File: src/rtl/sudoku_board_loader.sv
// Assembles BCD cell digits into the solver's packed board; state, board, cursor, givens and error update one cycle after the event.
// digit_ready_out is low while FULL, in reset, or under clear/backspace; a full board is held until board_ack_in.
module sudoku_board_loader #(
   parameter int GRID_SIZE = 9
) (
   input  logic                                 clk_in,
   input  logic                                 reset_in,
   input  logic [3:0]                           digit_in,
   input  logic                                 digit_valid_in,
   output logic                                 digit_ready_out,
   input  logic                                 backspace_in,
   input  logic                                 clear_in,
   input  logic                                 board_ack_in,
   output logic [4*GRID_SIZE*GRID_SIZE-1:0]     board_out,
   output logic                                 board_valid_out,
   output logic [6:0]                           cell_index_out,
   output logic [6:0]                           givens_out,
   output logic                                 error_out
);
   localparam int         CELLS = GRID_SIZE * GRID_SIZE;
   localparam logic [6:0] LAST  = 7'(CELLS - 1);

   typedef enum logic {LOAD, FULL} state_t;

   state_t                state_q, state_d;
   logic [CELLS-1:0][3:0] board_q, board_d;
   logic [6:0]            idx_q, idx_d;
   logic [6:0]            givens_q, givens_d;
   logic                  err_q, err_d;
   logic                  accept;
   logic                  wr_en;
   logic [6:0]            wr_idx;
   logic [3:0]            wr_val;
   logic [3:0]            old_val;

   assign digit_ready_out = (state_q == LOAD) && !reset_in && !clear_in && !backspace_in;
   assign accept          = digit_valid_in && digit_ready_out;

   always_ff @(posedge clk_in) begin
      if (reset_in) begin
         state_q  <= LOAD;
         board_q  <= '0;
         idx_q    <= '0;
         givens_q <= '0;
         err_q    <= 1'b0;
      end else begin
         state_q  <= state_d;
         board_q  <= board_d;
         idx_q    <= idx_d;
         givens_q <= givens_d;
         err_q    <= err_d;
      end
   end

   // At most one cell is written per cycle; clear is the only bulk update.
   always_comb begin
      state_d  = state_q;
      idx_d    = idx_q;
      err_d    = 1'b0;
      wr_en    = 1'b0;
      wr_idx   = idx_q;
      wr_val   = 4'd0;
      board_d  = board_q;
      givens_d = givens_q;
      old_val  = 4'd0;

      if (clear_in) begin
         state_d = LOAD;
         idx_d   = '0;
      end else if (backspace_in) begin
         if (state_q == FULL) begin
            wr_en   = 1'b1;
            state_d = LOAD;
         end else if (idx_q != 7'd0) begin
            wr_en  = 1'b1;
            wr_idx = idx_q - 7'd1;
            idx_d  = idx_q - 7'd1;
         end
      end else if (accept) begin
         if (digit_in > 4'd9) begin
            err_d = 1'b1;
         end else begin
            wr_en  = 1'b1;
            wr_val = digit_in;
            if (idx_q == LAST) state_d = FULL;
            else               idx_d   = idx_q + 7'd1;
         end
      end else if (board_ack_in && (state_q == FULL)) begin
         state_d = LOAD;
         idx_d   = '0;
      end

      if (clear_in) begin
         board_d  = '0;
         givens_d = '0;
      end else if (wr_en) begin
         old_val         = board_q[wr_idx];
         board_d[wr_idx] = wr_val;
         if ((old_val == 4'd0) && (wr_val != 4'd0))      givens_d = givens_q + 7'd1;
         else if ((old_val != 4'd0) && (wr_val == 4'd0)) givens_d = givens_q - 7'd1;
      end
   end

   assign board_out       = board_q;
   assign board_valid_out = (state_q == FULL);
   assign cell_index_out  = idx_q;
   assign givens_out      = givens_q;
   assign error_out       = err_q;
endmodule
File: config.mk
export PLATFORM = asap7
export DESIGN_NAME = sudoku_board_loader
export DESIGN_NICKNAME = d
export VERILOG_FILES = /design/src/rtl/sudoku_board_loader.sv
export SDC_FILE = /design/constraint.sdc
export NUM_CORES = 1
export LEC_CHECK = 0
export BUFFER_PORTS_ARGS = -buffer_cell BUFx2_ASAP7_75t_R
export CAP_MARGIN = 10
export CORE_ASPECT_RATIO = 0.75
export CORE_UTILIZATION = 55
export CORNER = BC
export DETAILED_ROUTE_END_ITERATION = 8
export GPL_ROUTABILITY_DRIVEN = 0
export PLACE_DENSITY = 0.91
export SLEW_MARGIN = 20
export SYNTH_ARGS = -nofsm -noshare
export SYNTH_HDL_FRONTEND = slang
export SYNTH_SLANG_ARGS = --single-unit
File: constraint.sdc
# times in ps, capacitances in fF
create_clock -name clk_in -period 1320 [get_ports clk_in]
set_input_delay 264 -clock clk_in [delete_from_list [all_inputs] [get_ports clk_in]]
set_output_delay 264 -clock clk_in [all_outputs]
set_load 1 [all_outputs]
==> key figures, run 1 <==
Routing
  • DR WL M4: 1.64 mm
  • Drt pass-1 iters: 5
  • Initial DRC count: 1127
  • DRC: 0
  • Drt total wl: 8.72 mm
  • WL/cell: 3.31 um
  • Vias: 24761
  • Routed Antenna Nets: 0
  • M3 WL post-DR: 3.96 mm
  • DR vias/cell: 9.41
  • DRT M2 WL: 2.71 mm
  • Uppermost layer routed: M7

Setup path
  • Maximum fanout along the worst path: 95
  • Crit-path max cell delay: 79 ps
  • Critical-path cell list: BUFx2 > INVx1 > AND3x1 > AO21x2 > BUFx6f > AOI211x1 > OR4x1 > AO22x1 > OR4x1 > OA31x2 > OR4x1 > FAx1 > AND3x1 > AO32x1 > AO21x1 > AND3x2
  • Crit. Startpoint: clear_in
  • Critical Path End Type: flop
  • CP max stage cell: AO21x2
  • Critical Path AT: 928 ps
  • WP data required: 1382 ps
  • WS Path Type: in -> reg
  • CP most frequent cell: OR4x1
  • Reg-to-Reg Start: board_valid_out$_SDFFE_PP0P_
  • Crit start category: primary input

Floorplanning
  • Initial core utilization: 0.559
  • Die Footprint: 613 um^2
  • Die span in y: 21.7 um
  • Die Wd: 28.3 um
  • Io pins: 351
  • Core Region: 509 um^2
  • Row cnt: 72

Placement
  • HPWL Detailed: 5.88 mm
  • Port Buffers: 350
  • DP Area: 298 um^2
  • Dpl ws: 423 ps
  • DP Cell Count: 2597

Outcome
  • Outcome: finished clean

Layout
  • Final Instance Count excl. Fillers: 2631
  • Commonest non-fill, non-tap cell in the layout: OA211x2
  • Final design area excluding fillers: 307 um^2
  • Layout Area Growth over Synthesis: 7.88%
  • Layout cell share with drive strength beyond 1: 0.427
  • N_diodes: 0
  • Fin nets: 2449
  • FF/Latch Area: 99.1 um^2
  • Most frequent cells in the layout: OA211x2 (439), AO21x1 (359), BUFx2 (352), INVx1 (349), DFFHQNx1 (340)
  • # fillers: 2471
  • Area of the multi-input gates: 151 um^2

Hold path
  • Hold wc startpoint: givens_out[3]$_SDFFE_PP0P_
  • Worst hold-check path type: reg -> reg

GRT
  • GRT overflow: 0
  • Total GRT Usage: 0.161
  • Largest net degree at the start of global routing: 212
  • Vias in the first global route: 21311
  • First-pass GRT wire length: 12.5 mm

STA
  • Slew HR: 0.218
  • Fin. max-slew vios: 0
  • Tightest Pin Transition: 250 ps
  • Fin Setup TNS: 0 ps
  • Max Clock Freq: 1150 MHz
  • Final setup viols: 0
  • Fin. Hold Viols: 0
  • Worst setup margin: 454 ps
  • Layout Skew: 8.74 ps
  • WHS: 61.7 ps
  • Tmin final: 866 ps
  • Final worst path period share: 0.656
  • RSZ-0062 raised after global routing: false

Power
  • Max VDD drop: 1080 uV
  • Power Density: 2500 mW/mm^2
  • Lkg Pwr: 0.230 uW

Clocking
  • CTS max path bufs: 3
  • Post-CTS sizing: 0
  • CTS Buf Count: 18
  • Setup Buffers After CTS: 0
  • CTS root buffer: BUFx8
  • Htree depth: 1
  • Clock insertion delay at the later pin of the skew report: 74 ps
  • Worst-path clk slew: 24 ps
  • Clk sink count: 340
  • Cts hold-fix bufs: 0
  • CTS tree: built

Yosys
  • Top FF cell, synth: DFFHQNx1
  • Post-synth ARST share: 0
  • Post-Syn Instances: 2298
  • Yosys cell types: 45
  • Syn avg cell area: 0.124 um^2
  • Post-synth net total: 2309
  • Post-Syn Area: 284 um^2
  • Seq/Total Area, Yosys: 0.349
  • Register bit total from synthesis: 340
  • Yosys warning total: 1

Job
  • Max cap viols: 0
state kept, by name, summed over array words and instances (netlist names):
signal	flops
board_valid_out	1
error_out	1
cell_index_out	7
givens_out	7
board_out	324
where the power goes:
part | switching [uW] | internal, uW
Clock | 146 | 163
Sequential | 1.01 | 388
Combinational | 42.0 | 26.7
critical path, delay by kind of cell:
kind                     cells  cell delay, ps
adder cells (fa/ha/maj)      1              42
buffers and inverters        3             131
AND/OR/NAND/NOR              6             204
AO/OA/AOI/OAI                6             201
through the flow:
step	total power [uW]	utilization
after global placement	468	0.585
after detailed placement	469	0.585
final	767	0.603
after floorplan	465	-
after global routing	776	0.603
after CTS	762	0.601
layer usage:
| layer | vias to the layer above | GRT usage |
|---|---|---|
| M1 | 8462 | - |
| M2 | 12920 | 0.375 |
| M3 | 2901 | 0.306 |
| M4 | 448 | 0.0655 |
| M5 | 26 | 0.0380 |
| M6 | 4 | 0.00376 |
| M7 | - | 0.0000907 |
layout make-up:
cell class	count	share of cell area
clock buffers	27	0.0244
clock inverters	5	0.00280
inverters	351	0.0501
multi-input cells	1359	0.492
flip-flops and latches	340	0.323
well taps	181	0.0172
repair buffers	368	0.0902
cell usage after synthesis (2+ instances only):
master,instances,area (um^2)
AOI22x1,8,1.17
NAND2x1,131,11.5
AO32x1,6,0.700
AO21x1,360,31.5
AND5x1,19,2.22
OAI22x1,2,0.292
AOI221x1,3,0.612
AND4x1,20,2.04
OA211x2,439,51.2
DFFHQNx1,340,99.1
NAND3x1,6,0.962
AOI211x1,36,6.30
NOR3x1,2,0.321
AO31x2,5,1.17
AND3x2,2,0.204
AND2x2,81,7.09
AO211x2,49,11.4
OR5x1,4,0.467
AOI21x1,9,1.05
OA22x2,4,0.583
BUFx6f,5,0.729
XNOR2x2,5,0.802
AO22x1,15,1.97
OR3x1,8,0.700
BUFx4f,5,0.583
OR4x1,20,2.04
OA21x2,13,1.33
INVx2,2,0.117
OA33x2,14,2.04
BUFx3,13,1.14
AO221x1,6,0.875
AND3x1,44,3.85
OR2x2,4,0.350
AO33x2,10,1.46
OA31x2,7,1.53
INVx1,349,15.3
BUFx2,224,16.3
NOR2x1,12,1.05
OAI21x1,10,1.17
cells by family after synthesis:
group           count (synthesis)  share of synthesized area
simple gates                  356                      0.117
compound gates                997                      0.410
flops                         340                      0.349
fa+ha+maj                       1                   0.000718
buf+inv                       599                      0.121
xor+xnor                        5                    0.00282
path summary, 6_finish.rpt:
path / endpoint / slack, ps / depth (start not counted)
min: givens_out[3]$_SDFFE_PP0P_ / 62 / 2
max reg2reg: givens_out[4]$_SDFFE_PP0P_ / 582 / 15
max: givens_out[4]$_SDFFE_PP0P_ / 454 / 16
min reg2reg: givens_out[3]$_SDFFE_PP0P_ / 62 / 2
Note: power is estimated with default switching activity, not from simulation.
==> run 2, diff against run 1 <==
Settings changed: CORE_UTILIZATION 55 to 52, PLACE_DENSITY 0.91 to 0.9.
Clock period 1320 ps to 780 ps, I/O delays scaled along.
==> run 2 against run 1 <==
Against the previous run: power grew 67%; sequential cell count is the same; non-clock buffer count grew 9; hold slack lost 3.7 ps; combinational power grew 67%; setup slack lost 320 ps; clock power grew 63%; clock-buffer cell count is the same; global-route usage shrank 0.74 points; critical path depth is the same; die area grew 5.3%; routed wire length shrank 0.13%; largest cell class unchanged.
==> key figures, run 2 (synthesis gave the netlist of run 1 again) <==
Outcome
  • Outcome: finished clean

GRT
  • First-pass GRT wire length: 12.5 mm
  • Total GRT Usage: 0.153
  • Vias in the first global route: 21244
  • GRT overflow: 0
  • Largest net degree at the start of global routing: 192

Routing
  • Initial DRC count: 1002
  • Vias: 24661
  • Drt pass-1 iters: 6
  • DRC: 0
  • DR vias/cell: 9.32
  • Routed Antenna Nets: 0
  • Drt total wl: 8.71 mm
  • WL/cell: 3.29 um

Clocking
  • Clk sink count: 340
  • Htree depth: 1
  • Worst-path clk slew: 15 ps
  • Setup Buffers After CTS: 0
  • Post-CTS sizing: 0
  • Clock insertion delay at the later pin of the skew report: 73 ps
  • CTS max path bufs: 3
  • CTS tree: built
  • Cts hold-fix bufs: 0
  • CTS root buffer: BUFx8
  • CTS Buf Count: 18

STA
  • Max Clock Freq: 1550 MHz
  • Final worst path period share: 0.828
  • Fin Setup TNS: 0 ps
  • Tightest Pin Transition: 281 ps
  • Final setup viols: 0
  • Fin. max-slew vios: 0
  • Layout Skew: 9.00 ps
  • Tmin final: 646 ps
  • Fin. Hold Viols: 0
  • Slew HR: 0.122
  • RSZ-0062 raised after global routing: false

Layout
  • Most frequent cells in the layout: OA211x2 (439), AO21x1 (359), BUFx2 (351), INVx1 (349), DFFHQNx1 (340)
  • FF/Latch Area: 99.1 um^2
  • Layout cell share with drive strength beyond 1: 0.429
  • N_diodes: 0
  • Fin nets: 2458
  • Max reg flops: 324
  • Commonest non-fill, non-tap cell in the layout: OA211x2
  • # fillers: 2568
  • Layout Area Growth over Synthesis: 8.01%
  • Area of the multi-input gates: 151 um^2

Floorplanning
  • Die Wd: 29.0 um
  • Initial core utilization: 0.528
  • Core Region: 538 um^2
  • Die span in y: 22.3 um
  • Io pins: 351
  • Row cnt: 74
  • Die Footprint: 646 um^2

Power
  • Total power: 1280 uW
  • Power Density: 4160 mW/mm^2
  • Max VDD drop: 2420 uV
  • Lkg Pwr: 0.231 uW

Setup path
  • Crit start category: primary input
  • Critical Path AT: 704 ps
  • WS Path Type: in -> reg
  • WP data required: 838 ps
  • Critical Path End Type: flop
  • Maximum fanout along the worst path: 40

Job
  • Max cap viols: 0

Placement
  • HPWL Detailed: 5.97 mm
  • Port Buffers: 350

Hold path
  • Worst hold-check path type: reg -> reg
==> run 2: cell count changes in the layout (fill, tap and decap cells not counted), moves of 2 or more <==
cell / before / now
BUFx12: 3 / 6
BUFx16f: 18 / 16
BUFx24: 2 / 0
BUFx3: 14 / 20
BUFx6f: 2 / 6
CKINVDCx5p33: 2 / 0
==> run 2: cell type report <==
type                            count  area share
Sequential cell                   340       0.323
Tap cell                          186      0.0177
Timing Repair Buffer              377      0.0926
Multi-Input combinational cell   1359       0.492
Clock inverter                      5     0.00242
Clock buffer                       27      0.0229
Inverter                          351      0.0501
==> run 2: report_power, final <==
part | switching, uW | leakage, uW | internal (uW) | total, uW
combinational | 71.4 | 0.167 | 43.9 | 115
clock | 246 | 0.00742 | 259 | 505
sequential | 1.67 | 0.0561 | 657 | 659
total | 319 | 0.231 | 960 | 1280
==> run 2: per-stage QoR <==
stage	hold slack, ps	utilization	setup slack, ps	instances	cell area (um^2)
2_1_floorplan	53.1	-	238	2298	284
3_3_place_gp	56.9	0.556	90.1	2612	299
3_5_place_dp	57.8	0.556	81.0	2612	299
4_1_cts	58.3	0.570	156	2644	307
5_1_grt	60.5	0.571	135	2645	307
6_report	58.0	0.571	134	2645	307
==> run 2: path summary, 6_finish.rpt <==
kind | start | end | slack, ps | cells after the start
max | backspace_in | givens_out[4]$_SDFFE_PP0P_ | 134 | 16
min | givens_out[3]$_SDFFE_PP0P_ | givens_out[3]$_SDFFE_PP0P_ | 58 | 2
max reg2reg | board_valid_out$_SDFFE_PP0P_ | givens_out[4]$_SDFFE_PP0P_ | 149 | 15
min reg2reg | givens_out[3]$_SDFFE_PP0P_ | givens_out[3]$_SDFFE_PP0P_ | 58 | 2
==> run 2: layer usage <==
metal	part of all wire	routed length (um)	track usage
M7	0.00011	1	0
M6	0.0020	17	0.00165
M3	0.45	3930	0.288
M4	0.19	1700	0.0747
M2	0.31	2720	0.354
M5	0.039	340	0.0357
==> run 2: critical path: stages <==
cell and delay (ps):
BUFx2 33, INVx1 52, OA31x2 40, AO21x2 73, BUFx6f 36, AOI211x1 19, OR4x1 34, AO22x1 22
OR4x1 25, OA31x2 20, OR4x1 44, FAx1 40, AND3x1 22, AO32x1 23, AO21x1 16, AND3x2 20
==> run 3, diff against run 2 <==
Settings changed: CORE_UTILIZATION 52 to 55, PLACE_DENSITY 0.9 to 0.91.
Clock period 780 ps to 640 ps, I/O delays scaled along.
==> run 3 against run 2 <==
Against the previous run: the flow now finishes with violations (slew limit); power is 22% higher; die area is 5.0% lower; largest power group unchanged; clock power is 23% higher; critical endpoint unchanged.
==> key figures, run 3 (synthesis gave the netlist of run 1 again) <==
Clocking
  • Post-CTS sizing: 0
  • Clk sink count: 340
  • Worst-path clk slew: 16 ps
  • Clock insertion delay at the later pin of the skew report: 71 ps
  • CTS tree: built
  • Cts hold-fix bufs: 0
  • CTS root buffer: BUFx8
  • Htree depth: 1
  • CTS max path bufs: 3
  • Setup Buffers After CTS: 0
  • CTS Buf Count: 18

Power
  • Lkg Pwr: 0.232 uW
  • Max VDD drop: 2580 uV
  • Power Density: 5060 mW/mm^2

Setup path
  • Reg-to-reg slack, setup: 65 ps
  • WS Path Type: reg -> reg
  • Critical Path End Type: flop
  • Crit. Startpoint: board_valid_out$_SDFFE_PP0P_
  • Crit start category: flop
  • Critical R2R Capture: givens_out[4]$_SDFFE_PP0P_
  • Crit-path max cell delay: 75 ps
  • Maximum fanout along the worst path: 57
  • Worst path depth: 15
  • Worst R2R Path Depth: 15
  • CP most frequent cell: OR4x1
  • CP top delay family: simple AND/OR/NAND/NOR gates
  • Buf/Inv on CP: 1
  • WP data required: 700 ps
  • Reg-to-Reg Start: board_valid_out$_SDFFE_PP0P_
  • CP max stage cell: DFFHQNx1
  • Critical Path AT: 635 ps
  • Critical-path cell list: AND4x1 > AND2x4 > BUFx3 > OA211x2 > AOI211x1 > OR4x1 > AO22x1 > OR4x1 > OA31x2 > OR4x1 > FAx1 > AND3x1 > AO32x1 > AO21x1 > AND3x2

Layout
  • Most frequent cells in the layout: OA211x2 (439), AO21x1 (359), BUFx2 (352), INVx1 (349), DFFHQNx1 (340)
  • N_diodes: 0
  • Fin nets: 2468
  • Layout cell share with drive strength beyond 1: 0.431
  • Max reg flops: 324
  • Commonest non-fill, non-tap cell in the layout: OA211x2
  • Layout Area Growth over Synthesis: 8.46%

GRT
  • GRT overflow: 0
  • Vias in the first global route: 21118
  • First-pass GRT wire length: 12.4 mm
  • Total GRT Usage: 0.159
  • Largest net degree at the start of global routing: 223

Floorplanning
  • Die Wd: 28.3 um
  • Die Footprint: 613 um^2
  • Die span in y: 21.7 um
  • Initial core utilization: 0.559
  • Row cnt: 72
  • Core Region: 509 um^2
  • Io pins: 351

STA
  • Final worst path period share: 0.899
  • Slew HR: -0.0577
  • Final setup viols: 0
  • Fin. max-slew vios: 34
  • Worst setup margin: 64.6 ps
  • Max Clock Freq: 1740 MHz
  • Fin. Hold Viols: 0
  • Tmin final: 575 ps
  • Fin Setup TNS: 0 ps
  • RSZ-0062 raised after global routing: false
  • Layout Skew: 8.28 ps
  • Tightest Pin Transition: 338 ps
  • WHS: 61.1 ps

Routing
  • Initial DRC count: 1052
  • Vias: 24347
  • Routed Antenna Nets: 0
  • DR vias/cell: 9.19
  • DRC: 0
  • Drt total wl: 8.60 mm
  • Drt pass-1 iters: 6
  • WL/cell: 3.24 um

Hold path
  • Hold Path Stages: 2
  • Hold wc startpoint: givens_out[2]$_SDFFE_PP0P_
  • Worst hold-check path type: reg -> reg
  • Hold EP: givens_out[2]$_SDFFE_PP0P_

Outcome
  • Violated checks: slew limit
  • Outcome: finished, violations left

Placement
  • Dpl ws: 43.3 ps
  • Port Buffers: 350
  • HPWL Detailed: 5.99 mm

Job
  • Max cap viols: 0
[run 3: cell count changes in the layout (fill, tap and decap cells not counted), sizes merged]
cell / before / now
BUF: 404 / 415
INV: 355 / 353
[run 3: cell type report]
cell class	count	area (um^2)
Clock buffer	28	7.38
Clock inverter	3	0.510
Fill cell	2449	201
Inverter	351	15.4
Multi-Input combinational cell	1359	151
Sequential cell	340	99.1
Tap cell	181	5.28
Timing Repair Buffer	387	29.8
[run 3: power breakdown]
part,internal [uW],total (uW),switching [uW]
logic,53.7,140,85.9
clock network,325,619,294
registers,800,802,1.78
[run 3: worst max path at each step]
stage	to	slack (ps)
6_report	givens_out[4]$_SDFFE_PP0P_	65
5_1_grt	givens_out[4]$_SDFFE_PP0P_	61
4_1_cts	givens_out[4]$_SDFFE_PP0P_	85
3_5_place_dp	givens_out[4]$_SDFFE_PP0P_	43
3_3_place_gp	givens_out[4]$_SDFFE_PP0P_	54
2_1_floorplan	givens_out[4]$_SDFFE_PP0P_	126
[run 3: metal layers]
| layer | wire length [um] | part of all wire | vias up | GRT usage |
|---|---|---|---|---|
| M1 | - | - | 8499 | - |
| M2 | 2650 | 0.31 | 12697 | 0.366 |
| M3 | 3980 | 0.46 | 2767 | 0.308 |
| M4 | 1680 | 0.20 | 382 | 0.0741 |
| M5 | 283 | 0.033 | 2 | 0.0296 |
| M6 | 3 | 0.00035 | 0 | 0 |
| M7 | 0 | 0 | - | 0 |
[run 3: metrics by stage]
stage	cells	power, uW	util	instance area [um^2]
2_1_floorplan	2298	959	-	284
3_3_place_gp	2616	963	0.589	300
3_5_place_dp	2616	966	0.589	300
4_1_cts	2647	1550	0.605	308
5_1_grt	2649	1580	0.606	309
6_report	2649	1560	0.606	309
[run 3: worst register-to-register path: cells and delay by family (launching register included)]
family	cells	stage delay (ps)
buffers and inverters	1	51
AOI/OAI and AO/OA	6	153
and+or+nand+nor	7	242
DFF	1	75
adders and majority gates	1	46
